--- config.mk ---
export PLATFORM = asap7
export DESIGN_NAME = output_register_bank
export DESIGN_NICKNAME = d
export VERILOG_FILES = /design/src/rtl/output_register_bank.sv
export SDC_FILE = /design/constraint.sdc
export NUM_CORES = 1
export LEC_CHECK = 0
export ABC_AREA = 0
export BUFFER_PORTS_ARGS = -buffer_cell BUFx4_ASAP7_75t_R
export CAP_MARGIN = 20
export CORE_MARGIN = 0.5
export CORE_UTILIZATION = 45
export CORNER = BC
export DETAILED_ROUTE_END_ITERATION = 7
export PLACE_DENSITY_LB_ADDON = 0.25
export SYNTH_ARGS = -nofsm -noshare
export SYNTH_HDL_FRONTEND = slang
export SYNTH_SLANG_ARGS = --single-unit
--- constraint.sdc ---
# times in ps, capacitances in fF
create_clock -name clk -period 240 [get_ports clk]
set_input_delay 0 -clock clk [delete_from_list [all_inputs] [get_ports clk]]
set_output_delay 0 -clock clk [all_outputs]
set_load 1 [all_outputs]
--- src/rtl/output_register_bank.sv ---
// output_register_bank
//   Bank of CHANNELS peripheral-bus output registers, WIDTH bits each, with
//   write / set / clear / toggle operations under byte masking. Optional
//   shadow registers are copied to the live outputs by a single COMMIT write.
//   Each channel also has a hardware-timed pulse: selected bits invert for
//   PULSE_LENGTH cycles and then revert on their own.
//
//   Page map (page = address[11:4] - ADDRESS):
//     0 .. CHANNELS-1            channel registers (0x0 write, 0x4 set, 0x8 clear, 0xC toggle)
//     CHANNELS .. 2*CHANNELS-1   pulse registers (0x0 pulse mask)
//     2*CHANNELS                 control (0x0 COMMIT, 0x4 PULSE_LENGTH, 0x8 PULSE_STATUS)
//
// Ports:
//   clk, rst_n                  clock, asynchronous active-low reset
//   enable                      block select from the peripheral decoder
//   peripheralBus_we / _oe      write / read strobes
//   peripheralBus_address       byte address, [11:4] page, [3:0] offset
//   peripheralBus_byteSelect    byte lanes
//   peripheralBus_dataWrite     write data
//   peripheralBus_dataRead      read data, 0 when not reading
//   requestOutput               high while this block drives read data
//   currentValue                channel i at [i*WIDTH +: WIDTH], live ^ pulse mask
//   pulseActive                 bit i high while channel i pulse is running
module output_register_bank #(
  parameter int unsigned WIDTH       = 32,
  parameter int unsigned CHANNELS    = 4,
  parameter logic [7:0]  ADDRESS     = 8'h00,
  parameter logic [31:0] DEFAULT     = 32'h0,
  parameter int unsigned PULSE_WIDTH = 8,
  parameter bit          SHADOWED    = 1'b0
) (
  input  logic                      clk,
  input  logic                      rst_n,
  input  logic                      enable,
  input  logic                      peripheralBus_we,
  input  logic                      peripheralBus_oe,
  input  logic [11:0]               peripheralBus_address,
  input  logic [3:0]                peripheralBus_byteSelect,
  output logic [31:0]               peripheralBus_dataRead,
  input  logic [31:0]               peripheralBus_dataWrite,
  output logic                      requestOutput,
  output logic [CHANNELS*WIDTH-1:0] currentValue,
  output logic [CHANNELS-1:0]       pulseActive
);

  localparam logic [7:0]             PULSE_BASE  = 8'(CHANNELS);
  localparam logic [7:0]             CTRL_PAGE   = 8'(2 * CHANNELS);
  localparam logic [WIDTH-1:0]       RESET_VALUE = DEFAULT[WIDTH-1:0];
  localparam logic [PULSE_WIDTH-1:0] PULSE_ONE   = PULSE_WIDTH'(1);

  localparam logic [3:0] OFF_DATA   = 4'h0;
  localparam logic [3:0] OFF_SET    = 4'h4;
  localparam logic [3:0] OFF_CLEAR  = 4'h8;
  localparam logic [3:0] OFF_TOGGLE = 4'hC;

  // ---------------------------------------------------------------- decode
  logic [7:0]             page;
  logic [3:0]             offset;
  logic                   mapped;
  logic                   busWe;
  logic                   busOe;
  logic [31:0]            dataMask;
  logic [WIDTH-1:0]       writeMask;
  logic [WIDTH-1:0]       maskedData;
  logic [PULSE_WIDTH-1:0] lengthMask;
  logic [PULSE_WIDTH-1:0] lengthData;
  logic                   commitWe;
  logic [PULSE_WIDTH-1:0] pulseLength;
  logic [31:0]            readChan [CHANNELS];
  logic [31:0]            readData;

  // Subtraction wraps, so pages below the base land far above CTRL_PAGE
  // and fall out of the mapped range.
  assign page   = peripheralBus_address[11:4] - ADDRESS;
  assign offset = peripheralBus_address[3:0];
  assign mapped = (page <= CTRL_PAGE);
  assign busWe  = enable & peripheralBus_we & ~peripheralBus_oe & mapped;
  assign busOe  = enable & peripheralBus_oe & ~peripheralBus_we & mapped;

  always_comb begin
    dataMask = '0;
    for (int unsigned b = 0; b < 4; b++) begin
      dataMask[b*8 +: 8] = {8{peripheralBus_byteSelect[b]}};
    end
  end

  assign writeMask  = dataMask[WIDTH-1:0];
  assign maskedData = peripheralBus_dataWrite[WIDTH-1:0] & writeMask;
  assign lengthMask = dataMask[PULSE_WIDTH-1:0];
  assign lengthData = peripheralBus_dataWrite[PULSE_WIDTH-1:0] & lengthMask;

  assign commitWe = SHADOWED && busWe && (page == CTRL_PAGE) && (offset == OFF_DATA) &&
                    peripheralBus_byteSelect[0] && peripheralBus_dataWrite[0];

  // ---------------------------------------------------------------- channels
  for (genvar i = 0; i < CHANNELS; i++) begin : gChannel
    logic                   chSel;
    logic                   pulseSel;
    logic                   chWe;
    logic                   pulseWe;
    logic [WIDTH-1:0]       liveReg;
    logic [WIDTH-1:0]       shadowReg;
    logic [WIDTH-1:0]       target;
    logic [WIDTH-1:0]       nextTarget;
    logic [WIDTH-1:0]       pulseMask;
    logic [PULSE_WIDTH-1:0] pulseCount;

    assign chSel    = (page == 8'(i));
    assign pulseSel = (page == PULSE_BASE + 8'(i));
    assign chWe     = busWe && chSel;
    assign pulseWe  = busWe && pulseSel && (offset == OFF_DATA) && (pulseLength != '0);
    assign target   = SHADOWED ? shadowReg : liveReg;

    always_comb begin
      nextTarget = target;
      case (offset)
        OFF_DATA:   nextTarget = maskedData | (target & ~writeMask);
        OFF_SET:    nextTarget = target | maskedData;
        OFF_CLEAR:  nextTarget = target & ~maskedData;
        OFF_TOGGLE: nextTarget = target ^ maskedData;
        default:    nextTarget = target;
      endcase
    end

    always_ff @(posedge clk or negedge rst_n) begin
      if (!rst_n) begin
        liveReg   <= RESET_VALUE;
        shadowReg <= RESET_VALUE;
      end else if (chWe) begin
        if (SHADOWED) shadowReg <= nextTarget;
        else          liveReg   <= nextTarget;
      end else if (commitWe) begin
        liveReg <= shadowReg;
      end
    end

    // A new pulse write merges with the running mask only while the old
    // pulse still has more than this edge to go; on its final cycle the old
    // mask is dropped and only the new bits start.
    always_ff @(posedge clk or negedge rst_n) begin
      if (!rst_n) begin
        pulseCount <= '0;
        pulseMask  <= '0;
      end else if (pulseWe) begin
        pulseCount <= pulseLength;
        pulseMask  <= ((pulseCount > PULSE_ONE) ? pulseMask : '0) | maskedData;
      end else if (pulseCount != '0) begin
        pulseCount <= pulseCount - PULSE_ONE;
        if (pulseCount == PULSE_ONE) pulseMask <= '0;
      end
    end

    assign currentValue[i*WIDTH +: WIDTH] = liveReg ^ pulseMask;
    assign pulseActive[i]                 = (pulseCount != '0);
    assign readChan[i] = chSel                             ? 32'(target)    :
                         (pulseSel && offset == OFF_DATA)  ? 32'(pulseMask) : '0;
  end

  // ---------------------------------------------------------------- control
  always_ff @(posedge clk or negedge rst_n) begin
    if (!rst_n) begin
      pulseLength <= PULSE_ONE;
    end else if (busWe && (page == CTRL_PAGE) && (offset == OFF_SET)) begin
      pulseLength <= lengthData | (pulseLength & ~lengthMask);
    end
  end

  // ---------------------------------------------------------------- read path
  always_comb begin
    readData = '0;
    for (int unsigned c = 0; c < CHANNELS; c++) begin
      readData = readData | readChan[c];
    end
    if (page == CTRL_PAGE) begin
      case (offset)
        OFF_SET:   readData = 32'(pulseLength);
        OFF_CLEAR: readData = 32'(pulseActive);
        default:   readData = '0;
      endcase
    end
  end

  assign peripheralBus_dataRead = busOe ? (readData & dataMask) : '0;
  assign requestOutput          = busOe;

  logic unusedBits;
  assign unusedBits = ^peripheralBus_dataWrite;

endmodule

* Word-level counts from Yosys, hierarchy flattened
Index checks and enable logic that the tools add are counted.
** Word-level totals
- Flip-flop bits (word level) :: 296
- Logic and storage cells :: 173
** Operators by class
- $add $sub $neg :: 4
- $lt $le $gt $ge :: 5
- Equal/unequal tests :: 15
- Multiplexer cells :: 43
- Bitwise operators :: 47
- Reduce and logical (&&, ||, !) cells :: 46
** Operators with widths (count)
- 32-bit two-way mux :: 30
- 32-bit case mux with 4 select lines :: 4
- 32-bit bitwise OR :: 15
- 32-bit bitwise AND :: 10
- 32-bit bitwise XOR :: 8
- 8-bit two-way mux :: 8
- 32-bit NOT :: 2
- 8-bit by 1-bit == test with 1-bit output (second input constant) :: 5
- 8-bit nonzero test :: 5
- 8-bit by 3-bit == test with 1-bit output (second input constant) :: 4
- 8-bit by 1-bit greater-than comparator with 1-bit output (second input constant) :: 4
- 8-bit by 1-bit subtractor with 8-bit output (second input constant) :: 4
- 1-bit logical AND :: 22
- 8-bit bitwise AND :: 2
- 8-bit by 2-bit == test with 1-bit output (second input constant) :: 2
- 8-bit case mux with 2 select lines :: 1
- 2-bit AND reduction :: 8
- 2-bit nonzero test :: 8
- 4-bit == test (second input constant) :: 2
- 8-bit by 4-bit == test with 1-bit output (second input constant) :: 1
- 8-bit by 4-bit less-or-equal comparator with 1-bit output (second input constant) :: 1
- 8-bit logical NOT :: 1
- 8-bit NOT :: 1
- 8-bit bitwise OR :: 1
- other kinds (5) :: 11

* Longest topological paths before layout
Gate-level depths: netlist of run 1.
- Depth in word-level cells :: 10
- Depth in mapped cells :: 9

* Worst setup path before layout of run 1
OpenSTA, ideal clock, no wires.
- Path kind :: register -> register
- From :: register pulseLength[6]
- To :: register gChannel[0].pulseMask[10]
- Setup time :: 15.7 ps
- Arrival time :: 224.8 ps
- Required time :: 224.3 ps
- Setup slack :: -0.5 ps
- Cell stages (with the launch flop) :: 9
- Cells stage by stage :: DFFASRHQNx1 > BUFx3 > AND4x1 > AND5x2 > NOR3x1 > AO32x1 > BUFx3 > BUFx4f > OAI22x1
** Between the ends
- Word-level cells in the longest chain between the ends :: 4
- Elaborated cells between the ends (all ways) :: 6
- Classes of those cells :: mux (1); reduce/logical (5)
** Ends and longest elaborated chain
- from (decl) :: line 68 : logic [PULSE_WIDTH-1:0] pulseLength;
- from (signal assigned) :: line 164 : pulseLength <= lengthData | (pulseLength & ~lengthMask);
- 8-bit nonzero test (*) :: line 111 : assign pulseWe = busWe && pulseSel && (offset == OFF_DATA) && (pulseLength != '0);
- 1-bit logical AND (*) :: line 111
- 2-bit nonzero test (no source line)
- 2-bit AND reduction (no source line)
- to (signal assigned) :: line 146 : pulseMask <= ((pulseCount > PULSE_ONE) ? pulseMask : '0) | maskedData;
- to (decl) :: line 105 : logic [WIDTH-1:0] pulseMask;
Mark *: on every way between the ends. The rest lies on a longest branch, timed or not.
A chain may end at the register's enable or synchronous reset.

* Worst setup path after layout of run 1
- From :: register gChannel[3].pulseCount[4]
- To :: output peripheralBus_dataRead[3]
** Between the ends
- Word-level cells in the longest chain between the ends :: 5
** Ends and longest elaborated chain
- from (decl) :: line 106 : logic [PULSE_WIDTH-1:0] pulseCount;
- from (signal assigned) :: line 145 : pulseCount <= pulseLength;
- from (signal assigned) :: line 148 : pulseCount <= pulseCount - PULSE_ONE;
- 8-bit nonzero test :: line 154 : assign pulseActive[i] = (pulseCount != '0);
- 8-bit case mux with 2 select lines :: line 175 : case (offset)
- 32-bit two-way mux :: line 174 : if (page == CTRL_PAGE) begin
- 32-bit bitwise AND :: line 183 : assign peripheralBus_dataRead = busOe ? (readData & dataMask) : '0;
- 32-bit two-way mux :: line 183
- to (decl) :: line 39 : output logic [31:0] peripheralBus_dataRead,
No other way between the ends.

==> results of run 1 <==
-- per-layer routing --
metal	track usage, %	wire length (µm)	vias to the layer above
M1	-	-	7488
M2	34.7	2690	12600
M3	30.9	4060	2054
M4	3.24	1040	197
M5	1.86	150	6
M6	0	1	2
M7	0.104	6	-
-- state kept, by name (all words and copies together), names as in the netlist --
signal,flops
gChannel.pulseMask,128
pulseLength,8
gChannel.liveReg,128
gChannel.pulseCount,32
-- path summary, 6_finish.rpt --
| check | depth (start not counted) | to | slack, ps | start |
|---|---|---|---|---|
| min reg2reg | 1 | gChannel[3].pulseMask[22] | 43 | gChannel[3].pulseMask[22] |
| min | 4 | gChannel[3].pulseMask[7] | 3 | peripheralBus_byteSelect[0] |
| min in group asynchronous | 6 | gChannel[3].pulseMask[0] | 13 | rst_n |
| max in group asynchronous | 7 | pulseLength[0] | 122 | rst_n |
| max reg2reg | 7 | gChannel[0].pulseMask[1] | 2 | pulseLength[5] |
| max | 6 | peripheralBus_dataRead[3] | -8 | gChannel[3].pulseCount[4] |
-- placed cells by master (no fill, tap or decap), types with 63 or more instances in the layout --
cell type    instances
DFFASRHQNx1        296
TIEHIx1            296
AO21x1             249
BUFx4              214
BUFx2              188
XOR2x2             131
OAI22x1            129
NAND2x1            122
AOI21x1            110
AND2x2             107
BUFx3              101
INVx1               92
AO32x1              65
OA22x2              63
-- layout make-up --
type / instances / share of cell area, %
Clock buffer: 26 / 2.03
Multi-Input combinational cell: 1227 / 42.3
Sequential cell: 296 / 33.8
Tap cell: 180 / 1.58
Clock inverter: 6 / 0.167
Inverter: 94 / 1.25
Timing Repair Buffer: 538 / 15.0
Tie cell: 296 / 3.90
-- logic make-up after synthesis --
| kind of cell | Yosys count | share of synthesized area (%) |
|---|---|---|
| XOR/XNOR | 137 | 8.20 |
| other | 1 | 0.0163 |
| AO/OA/AOI/OAI | 721 | 31.4 |
| buffers and inverters | 235 | 5.93 |
| AND/OR/NAND/NOR | 369 | 12.5 |
| flip-flops | 296 | 41.9 |
-- cells in the mapped netlist, types with 37 or more instances --
| library cell | count | share of area (%) |
|---|---|---|
| XOR2x2 | 131 | 7.8 |
| AOI21x1 | 110 | 4.8 |
| OA211x2 | 46 | 2.0 |
| OAI22x1 | 129 | 7.0 |
| OA22x2 | 63 | 3.4 |
| DFFASRHQNx1 | 296 | 42 |
| OR2x2 | 37 | 1.2 |
| AO21x1 | 249 | 8.1 |
| AND2x2 | 108 | 3.5 |
| BUFx2 | 106 | 2.9 |
| AO32x1 | 65 | 2.8 |
| INVx1 | 94 | 1.5 |
| NAND2x1 | 124 | 4.1 |
-- critical path, delay by kind of cell, from the launching register on --
family | cells | cell delay, ps
compound gates | 1 | 9
buf+inv | 1 | 17
flops | 1 | 48
simple gates | 4 | 105
-- metrics by stage --
stage / area [µm²] / worst slack [ps] / cells / hold WS (ps) / util, %
after floorplan: 281 / 0.854 / 2054 / -25.8 / -
after global routing: 332 / -15.3 / 2663 / 1.91 / 56.1
after detailed placement: 308 / 5.86 / 2413 / 3.63 / 52.0
after global placement: 308 / 8.72 / 2413 / 3.68 / 52.0
after CTS: 330 / -8.96 / 2643 / 0.285 / 55.8
final: 332 / -7.84 / 2663 / 3.36 / 56.1
-- what timing repair did --
item,in CTS,in global routing
setup buffers,13,20
endpoints found under the setup margin,7,25
hold buffers,185,0
gates cloned,0,0
pin swaps,6,9
gates resized for setup,8,4
endpoints found under the hold margin,564,0
-- power by group --
group,switching [mW],total (mW),internal (mW)
sequential,0.0438,1.43,1.39
clock,0.711,1.51,0.800
combinational,0.354,0.649,0.295
total,1.11,3.59,2.49
==> key figures, run 1 <==
Outcome
  • Failing checks: negative setup slack
  • Status: complete, but fails checks

STA
  • Crit path time final: 248 ps
  • Fin Setup TNS: -7.84 ps
  • Final period util: 103%
  • Worst slew pin tran: 228 ps
  • Clock skew: 6.52 ps
  • Hold Violations, Final: 0
  • Setup violators final: 1
  • Unrepaired setup endpoints after global routing: true
  • Pins Over Slew Limit: 0
  • Post-route setup slack: -7.84 ps
  • Max Freq: 4.03 GHz
  • Max transition margin: 28.9%

GRT
  • All-Layer GR Usage: 14.5%
  • First-pass GRT wire length: 11.7 mm
  • Vias in the first global route: 19500
  • Largest net degree at the start of global routing: 73
  • Gr ovfl total: 0

Worst hold path
  • Worst Hold Class: primary input to flop

Cells and area
  • Multi-input logic area: 140 µm²
  • Antenna diode count: 0
  • P&R area growth vs syn: 24.0%
  • # fillers: 3030
  • Fin nets: 2524
  • Share of cells above drive strength 1: 41.5%
  • Register area: 112 µm²

Synthesis
  • Cell Area, Synth: 268 µm²
  • Synth warn: 1
  • Syn Inst Count: 1759
  • Synth cell types: 35
  • Post-synthesis async set-or-reset flop share: 100%
  • Sequential share of the synthesized area: 41.9%
  • Top FF cell, synth: DFFASRHQNx1
  • #FFs+latches synth: 296
  • Avg Cell Area, Syn: 0.152 µm²

Critical path
  • WP data arrival: 248 ps
  • Critical Path RT: 240 ps
  • CP startpoint kind: flop
  • Worst setup EP type: primary output
  • Crit Path Class: flop to primary output
  • CP max stage delay: 48 ps
  • Crit path cell chain: AND5x2 > AND4x2 > OR5x1 > AND5x1 > AOI21x1 > BUFx4f
  • Max FO, Critical Path: 3
  • Critical-path top delay cell: DFFASRHQNx1

CTS
  • Clk buf depth: 3
  • H-tree depth: 1
  • Worst skew pair latency: 68 ps
  • Clock transition at path regs: 14 ps
  • TritonCTS clock tree: built
  • TritonCTS Buffers: 18
  • Root buffer cell: BUFx8
  • Clock Sinks: 296

Drt
  • DR pass1 iterations: 7
  • Drt drc: 0
  • Drt initial violations: 656
  • Routed Antenna Nets: 0
  • Final WL: 7.94 mm
  • Vias per inst: 8.41
  • Via count: 22400
  • WL/cell: 2.98 µm

Placed design
  • DP HPWL: 5.44 mm
  • RD Place Congestion: 0.632
  • PortBufs: 217

Floorplan
  • Overall die area: 645 µm²
  • Die X: 25.4 µm
  • Die span in y: 25.4 µm
  • Initial Utilization: 45.3%
  • Row cnt: 90
  • # IOs: 218
  • Core area: 592 µm²

Pwr
  • Power consumption: 3.59 mW
  • Power Density: 10800 mW/mm²
  • Maximum vdd drop: 6.30 mV
  • Leak: 218 nW

Job
  • # Max-Cap Violations: 0
(Power assumes the default switching activity.)
==> inputs of run 2 (changes only) <==
==> constraint.sdc (replaced) <==
# times in ps, capacitances in fF
create_clock -name clk -period 320 [get_ports clk]
set_input_delay 0 -clock clk [delete_from_list [all_inputs] [get_ports clk]]
set_output_delay 0 -clock clk [all_outputs]
set_load 1 [all_outputs]
==> run 2 against run 1 <==
  * The run ends with max-slew violations unresolved
  * Final cell count down 3.2%
  * Largest power group is now sequential cells
  * Highest routed layer is now M5
  * Design area down 2.8%
  * Wire length down 2.3%
  * Core utilization down 1.6 points
  * Total power down 28%
==> key figures, run 2 (synthesized netlist as in run 1, its figures left out) <==
STA
  • Setup violators final: 0 (-1)
  • Clock skew: 6.76 ps (+0.232 ps)
  • Fin Setup TNS: 0 ps (+7.84 ps)
  • Crit path time final: 284 ps
  • Hold Violations, Final: 0 (unchanged)
  • Max transition margin: -5.95% (-35 points)
  • Final period util: 88.8%
  • Max Freq: 3.52 GHz
  • Worst slew pin tran: 339 ps (+111 ps)
  • Pins Over Slew Limit: 30 (+30)
  • Unrepaired setup endpoints after global routing: false

Critical path
  • Worst setup EP type: primary output
  • Worst R2R Path Depth: 7 (unchanged)
  • CP max stage delay: 57 ps (+8 ps)
  • Reg2reg start: pulseLength[3]
  • Crit Path Class: flop to primary output
  • Critical-path top delay cell: DFFASRHQNx1
  • Max FO, Critical Path: 6 (+3)
  • Worst R2R Setup Slack: 44 ps (+41 ps)
  • Reg-to-Reg End: gChannel[2].pulseMask[10]
  • WP data arrival: 284 ps (+36 ps)
  • Most frequent cell on the critical path: AND5x1
  • CP startpoint kind: flop
  • Critical Path RT: 320 ps (+80 ps)
  • Crit path cell chain: AND5x1 > AND4x1 > OR5x1 > AND5x1 > AOI21x1 > BUFx4

Worst hold path
  • Hold wc startpoint: peripheralBus_dataWrite[3]
  • Hold Path Sink: gChannel[0].pulseMask[3]
  • Worst Hold Class: primary input to flop
  • Hold Path Cell Cnt: 6 (+2)

CTS
  • TritonCTS Buffers: 17 (-1)
  • # Post-CTS Setup Buffers: 0 (-13)
  • Post-cts hold buffer count: 179 (-3.2%)
  • Clk buf depth: 3 (unchanged)
  • H-tree depth: 1 (unchanged)
  • Root buffer cell: BUFx8
  • Worst skew pair latency: 68 ps (about the same)
  • Clock transition at path regs: 18 ps (+4 ps)
  • TritonCTS clock tree: built
  • Clock Sinks: 296 (unchanged)

Floorplan
  • Initial Utilization: 45.3% (unchanged)
  • Die X: 25.4 µm (unchanged)
  • Die span in y: 25.4 µm (unchanged)
  • # IOs: 218 (unchanged)
  • Overall die area: 645 µm² (unchanged)
  • Row cnt: 90 (unchanged)
  • Core area: 592 µm² (unchanged)

Placed design
  • DP HPWL: 5.23 mm (-4.0%)
  • PortBufs: 217 (unchanged)
  • RD Place Congestion: 0.608 (-3.8%)

Cells and area
  • Final core occ: 54.5% (-1.6 points)
  • Commonest non-fill, non-tap cells in the layout: 296 x DFFASRHQNx1, 296 x TIEHIx1, 249 x AO21x1
  • Share of cells above drive strength 1: 39.1% (-2.4 points)
  • # fillers: 2994 (-1.2%)
  • Antenna diode count: 0 (unchanged)
  • Biggest regs: gChannel.liveReg x128, gChannel.pulseMask x128, gChannel.pulseCount x32
  • Fin nets: 2442 (-3.2%)
  • P&R area growth vs syn: 20.5%

Drt
  • DR pass1 iterations: 4 (-3)
  • Final WL: 7.76 mm (-2.3%)
  • Vias per inst: 8.46 (+0.62%)
  • Via count: 21800 (-2.6%)
  • Drt drc: 0 (unchanged)
  • WL/cell: 3.01 µm (+0.88%)
  • Routed Antenna Nets: 0 (unchanged)
  • M4 wire length: 1.01 mm (-2.3%)
  • Drt initial violations: 577 (-12%)
  • Wire length on M3: 3.98 mm (-1.9%)
  • Wire length on M2: 2.61 mm (-2.8%)

Outcome
  • Failing checks: max-slew violations
  • Status: complete, but fails checks

GRT
  • All-Layer GR Usage: 14.2% (-0.36 points)
  • Vias in the first global route: 18900 (-3.2%)
  • Largest net degree at the start of global routing: 132 (+81%)
  • Gr ovfl total: 0 (unchanged)
  • First-pass GRT wire length: 11.4 mm (-2.6%)

Job
  • # Max-Cap Violations: 0 (unchanged)

Pwr
  • Power consumption: 2.59 mW (-28%)
  • Leak: 205 nW (-6.0%)
  • Maximum vdd drop: 4.03 mV (-36%)
  • Power Density: 8020 mW/mm² (-26%)
## run 2: cell count changes in the layout (fill, tap and decap cells not counted), sizes merged
cell	before	now
BUF	564	477
CKINVDC	0	2
INV	100	101
## run 2: area by class of cell
class                      count  area, µm²  area share (%)
multi-input combinational   1227        140            43.3
sequential                   296        112            34.8
timing repair buffer         457       41.5            12.9
tie                          296       12.9            4.01
clock buffer                  20       5.66            1.75
tap                          180       5.25            1.63
inverter                      94       4.11            1.27
clock inverter                 9       1.27           0.393
## run 2: critical path, delay by kind of cell, from the launching register on
kind	cells	cell delay, ps
AND/OR/NAND/NOR	4	129
flip-flops	1	57
buffers and inverters	1	23
AO/OA/AOI/OAI	1	9
## run 2: through the flow
| step | instances | worst slack [ps] | cell area (µm²) | hold slack (ps) |
|---|---|---|---|---|
| after global routing | 2579 | 31.1 | 323 | 1.58 |
| after floorplan | 2054 | 79.5 | 281 | -25.8 |
| after global placement | 2371 | 56.5 | 303 | 17.4 |
| after CTS | 2579 | 37.9 | 323 | 0.0436 |
| final | 2579 | 35.9 | 323 | 3.25 |
| after detailed placement | 2371 | 53.0 | 303 | 19.4 |
## run 2: how the worst max path moves through the flow
stage | startpoint | endpoint | slack (ps) | cells past startpoint
2_1_floorplan | pulseLength[6] | gChannel[0].pulseMask[10] | 80 | 8
3_3_place_gp | peripheralBus_address[9] | gChannel[2].pulseMask[31] | 57 | 6
3_5_place_dp | peripheralBus_address[9] | gChannel[2].pulseMask[31] | 53 | 6
4_1_cts | gChannel[3].pulseCount[0] | peripheralBus_dataRead[3] | 38 | 6
5_1_grt | gChannel[3].pulseCount[0] | peripheralBus_dataRead[3] | 31 | 6
6_report | gChannel[3].pulseCount[0] | peripheralBus_dataRead[3] | 36 | 6
## run 2: report_power, final
group | total [mW] | internal [mW] | switching, mW
clock network | 1.05 | 0.519 | 0.534
registers | 1.08 | 1.04 | 0.0398
logic | 0.454 | 0.205 | 0.249
## run 2: metal layers
layer  global-route usage (%)  part of all wire (%)  vias up
M1                          -                     -     7323
M2                       34.2                    34    12300
M3                       30.3                    51     2019
M4                       2.74                    13      198
M5                       1.68                   1.9        0
M6                          0                     0        0
M7                          0                     0        -
==> inputs of run 3 (changes only) <==
--- a/config.mk
+++ b/config.mk
@@ -13,6 +13,7 @@
 export CORNER = BC
 export DETAILED_ROUTE_END_ITERATION = 7
 export PLACE_DENSITY_LB_ADDON = 0.25
+export REMOVE_ABC_BUFFERS = 1
 export SYNTH_ARGS = -nofsm -noshare
 export SYNTH_HDL_FRONTEND = slang
 export SYNTH_SLANG_ARGS = --single-unit
==> run 3 against run 2 <==
  * Critical endpoint unchanged
  * Sequential share of layout area fell by 0.18 points
  * Global-route usage up 0.32 points
  * Sequential power is essentially flat
  * Count of clock-buffer cells in the layout up 6
  * Critical path depth unchanged
  * Register-to-register slack got worse by 7 ps
  * The run still ends with max-slew violations unresolved
  * Design area increased by 0.52%
  * Non-clock buffer count is 5 higher
  * Core utilization grew 0.28 points
==> key figures, run 3 (synthesized netlist as in run 1, its figures left out) <==
Pwr
  • Power Density: 8360 mW/mm² (+4.2%)
  • Sequential Power Share: 40.0% (-1.8 points)
  • Power consumption: 2.71 mW (+4.7%)
  • Combinational share of power: 16.9% (-0.6 points)
  • P_int: 1.88 mW (+6.3%)
  • Leak: 207 nW (+0.82%)
  • Sw Pwr: 0.835 mW (+1.5%)
  • Maximum vdd drop: 4.66 mV (+16%)
  • Net Sw Frac: 30.8% (-0.99 points)
  • Clk pwr share: 43.1% (+2.4 points)

Critical path
  • Worst R2R Path Depth: 7 (unchanged)
  • Worst R2R Setup Slack: 37 ps (-7 ps)
  • Critical path depth: 6 (unchanged)
  • Reg-to-Reg End: gChannel[0].pulseMask[22]
  • Crit Path Class: flop to primary output
  • CP startpoint kind: flop
  • WP data arrival: 285 ps (about the same)
  • Max FO, Critical Path: 6 (unchanged)
  • Crit path cell chain: AND5x1 > AND4x1 > OR5x1 > AND5x1 > AOI21x1 > BUFx4
  • Reg2reg start: pulseLength[4]
  • Critical Path RT: 320 ps (about the same)
  • Critical-path top delay cell: DFFASRHQNx1
  • CP bufs+invs: 1 (unchanged)
  • Most frequent cell on the critical path: AND5x1
  • CP top delay family: simple AND/OR/NAND/NOR gates
  • CP max stage delay: 58 ps (about the same)
  • Worst setup EP type: primary output

STA
  • Pins Over Slew Limit: 93 (+210%)
  • Unrepaired setup endpoints after global routing: false
  • Worst slew pin tran: 391 ps (+52.4 ps)
  • Max Freq: 3.51 GHz (-0.17%)
  • Crit path time final: 285 ps (+0.494 ps)
  • Max transition margin: -22.3% (-16 points)
  • Setup violators final: 0 (unchanged)
  • Final period util: 89.0% (+0.15 points)
  • Fin Setup TNS: 0 ps (unchanged)
  • Hold Violations, Final: 0 (unchanged)
  • Clock skew: 8.04 ps (+1.29 ps)

Worst hold path
  • Worst Hold Class: primary input to flop
  • Hold Path Sink: pulseLength[0]
  • Hold wc startpoint: peripheralBus_dataWrite[0]
  • Hold Path Cell Cnt: 6 (unchanged)

CTS
  • TritonCTS clock tree: built
  • Root buffer cell: BUFx8
  • Clk buf depth: 3 (unchanged)
  • Worst skew pair latency: 69 ps (+2 ps)
  • Clock Sinks: 296 (unchanged)
  • Clock transition at path regs: 15 ps (-3 ps)
  • # Post-CTS Setup Buffers: 0 (unchanged)
  • H-tree depth: 1 (unchanged)
  • TritonCTS Buffers: 18 (+1)
  • Post_cts resized: 0

Placed design
  • RD Place Congestion: 0.575 (-5.4%)
  • PortBufs: 217 (unchanged)
  • DP HPWL: 5.14 mm (-1.7%)

Floorplan
  • Initial Utilization: 45.3% (unchanged)
  • Die X: 25.4 µm (unchanged)
  • Overall die area: 645 µm² (unchanged)
  • Die span in y: 25.4 µm (unchanged)
  • Core area: 592 µm² (unchanged)
  • # IOs: 218 (unchanged)
  • Row cnt: 90 (unchanged)

Outcome
  • Failing checks: max-slew violations
  • Status: complete, but fails checks

Drt
  • Via count: 22100 (+1.4%)
  • Routed Antenna Nets: 0 (unchanged)
  • Vias per inst: 8.55 (+1.1%)
  • M4 wire length: 1.14 mm (+12%)
  • WL/cell: 3.07 µm (+2.1%)
  • Final WL: 7.95 mm (+2.4%)
  • Drt initial violations: 638 (+11%)
  • DR pass1 iterations: 4 (unchanged)
  • Wire length on M3: 3.85 mm (-3.3%)
  • Drt drc: 0 (unchanged)
  • Wire length on M2: 2.79 mm (+6.8%)

Job
  • # Max-Cap Violations: 0 (unchanged)

Cells and area
  • # fillers: 3001 (+0.23%)
  • Commonest non-fill, non-tap cells in the layout: 296 x DFFASRHQNx1, 296 x TIEHIx1, 249 x AO21x1
  • P&R area growth vs syn: 21.1%
  • Biggest regs: gChannel.liveReg x128, gChannel.pulseMask x128, gChannel.pulseCount x32
  • Fin nets: 2448 (+0.25%)
  • Share of cells above drive strength 1: 39.3% (+0.20 points)
  • Antenna diode count: 0 (unchanged)

GRT
  • Gr ovfl total: 0 (unchanged)
  • Vias in the first global route: 19000 (+0.84%)
  • Largest net degree at the start of global routing: 125 (-5.3%)
  • All-Layer GR Usage: 14.5% (+0.32 points)
  • First-pass GRT wire length: 11.6 mm (+2.1%)
[run 3: changes by cell type in the layout (fill, tap and decap cells not counted), moves of 2 or more]
| cell | previous run | this run |
|---|---|---|
| BUFx16f | 14 | 17 |
| BUFx2 | 178 | 189 |
| BUFx3 | 47 | 35 |
| BUFx6f | 15 | 21 |
| BUFx8 | 5 | 8 |
| CKINVDCx5p33 | 2 | 0 |
[run 3: how the worst max path moves through the flow]
stage | start | end | slack, ps
4_1_cts | gChannel[3].pulseCount[0] | peripheralBus_dataRead[3] | 33
2_1_floorplan | peripheralBus_address[9] | gChannel[1].pulseMask[31] | -162
3_3_place_gp | peripheralBus_address[9] | gChannel[0].pulseCount[5] | 45
5_1_grt | gChannel[3].pulseCount[0] | peripheralBus_dataRead[3] | 28
3_5_place_dp | peripheralBus_address[9] | gChannel[0].pulseCount[6] | 44
6_report | gChannel[3].pulseCount[0] | peripheralBus_dataRead[3] | 35
[run 3: worst min-delay path: cells and delay by family]
family          cells  cell delay, ps
compound gates      1              17
buf+inv             5              67
[run 3: layer usage]
metal / vias to the layer above / part of all wire (%) / global-route usage [%]
M7: - / 0 / 0
M6: 0 / 0 / 0
M5: 0 / 2.1 / 2.04
M4: 203 / 14 / 3.00
M3: 2033 / 48 / 29.0
M2: 12500 / 35 / 37.0
M1: 7337 / - / -
[run 3: timing repair]
item / CTS / global route
endpoints found under the setup margin: 0 / 0
hold buffers: 189 / 0
hold endpoints to repair: 563 / 0
[run 3: power groups by stage]
stage	combinational, mW	clock, mW	sequential [mW]
after CTS	0.451	1.17	1.08
after detailed placement	0.408	0	1.11
after global routing	0.475	1.21	1.08
final	0.458	1.17	1.08
after global placement	0.404	0	1.11
after floorplan	0.292	0	1.10
[run 3: final cells by class]
class	count	area (µm²)	area share, %
multi-input combinational	1227	140	43.1
sequential	296	112	34.6
timing repair buffer	462	42.3	13.0
tie	296	12.9	3.99
clock buffer	26	7.00	2.16
tap	180	5.25	1.62
inverter	94	4.11	1.27
clock inverter	6	0.831	0.256
[run 3: per-stage QoR]
stage | utilization, % | worst slack [ps] | hold WS, ps | instances | area (µm²)
final | 54.8 | 35.4 | 2.85 | 2587 | 324
after global routing | 54.8 | 28.4 | 0.416 | 2587 | 324
after CTS | 54.8 | 33.0 | 0.410 | 2586 | 324
after detailed placement | 51.1 | 43.9 | -0.695 | 2365 | 302
after global placement | 51.1 | 44.9 | -0.226 | 2365 | 302
after floorplan | - | -162 | -25.8 | 1913 | 269
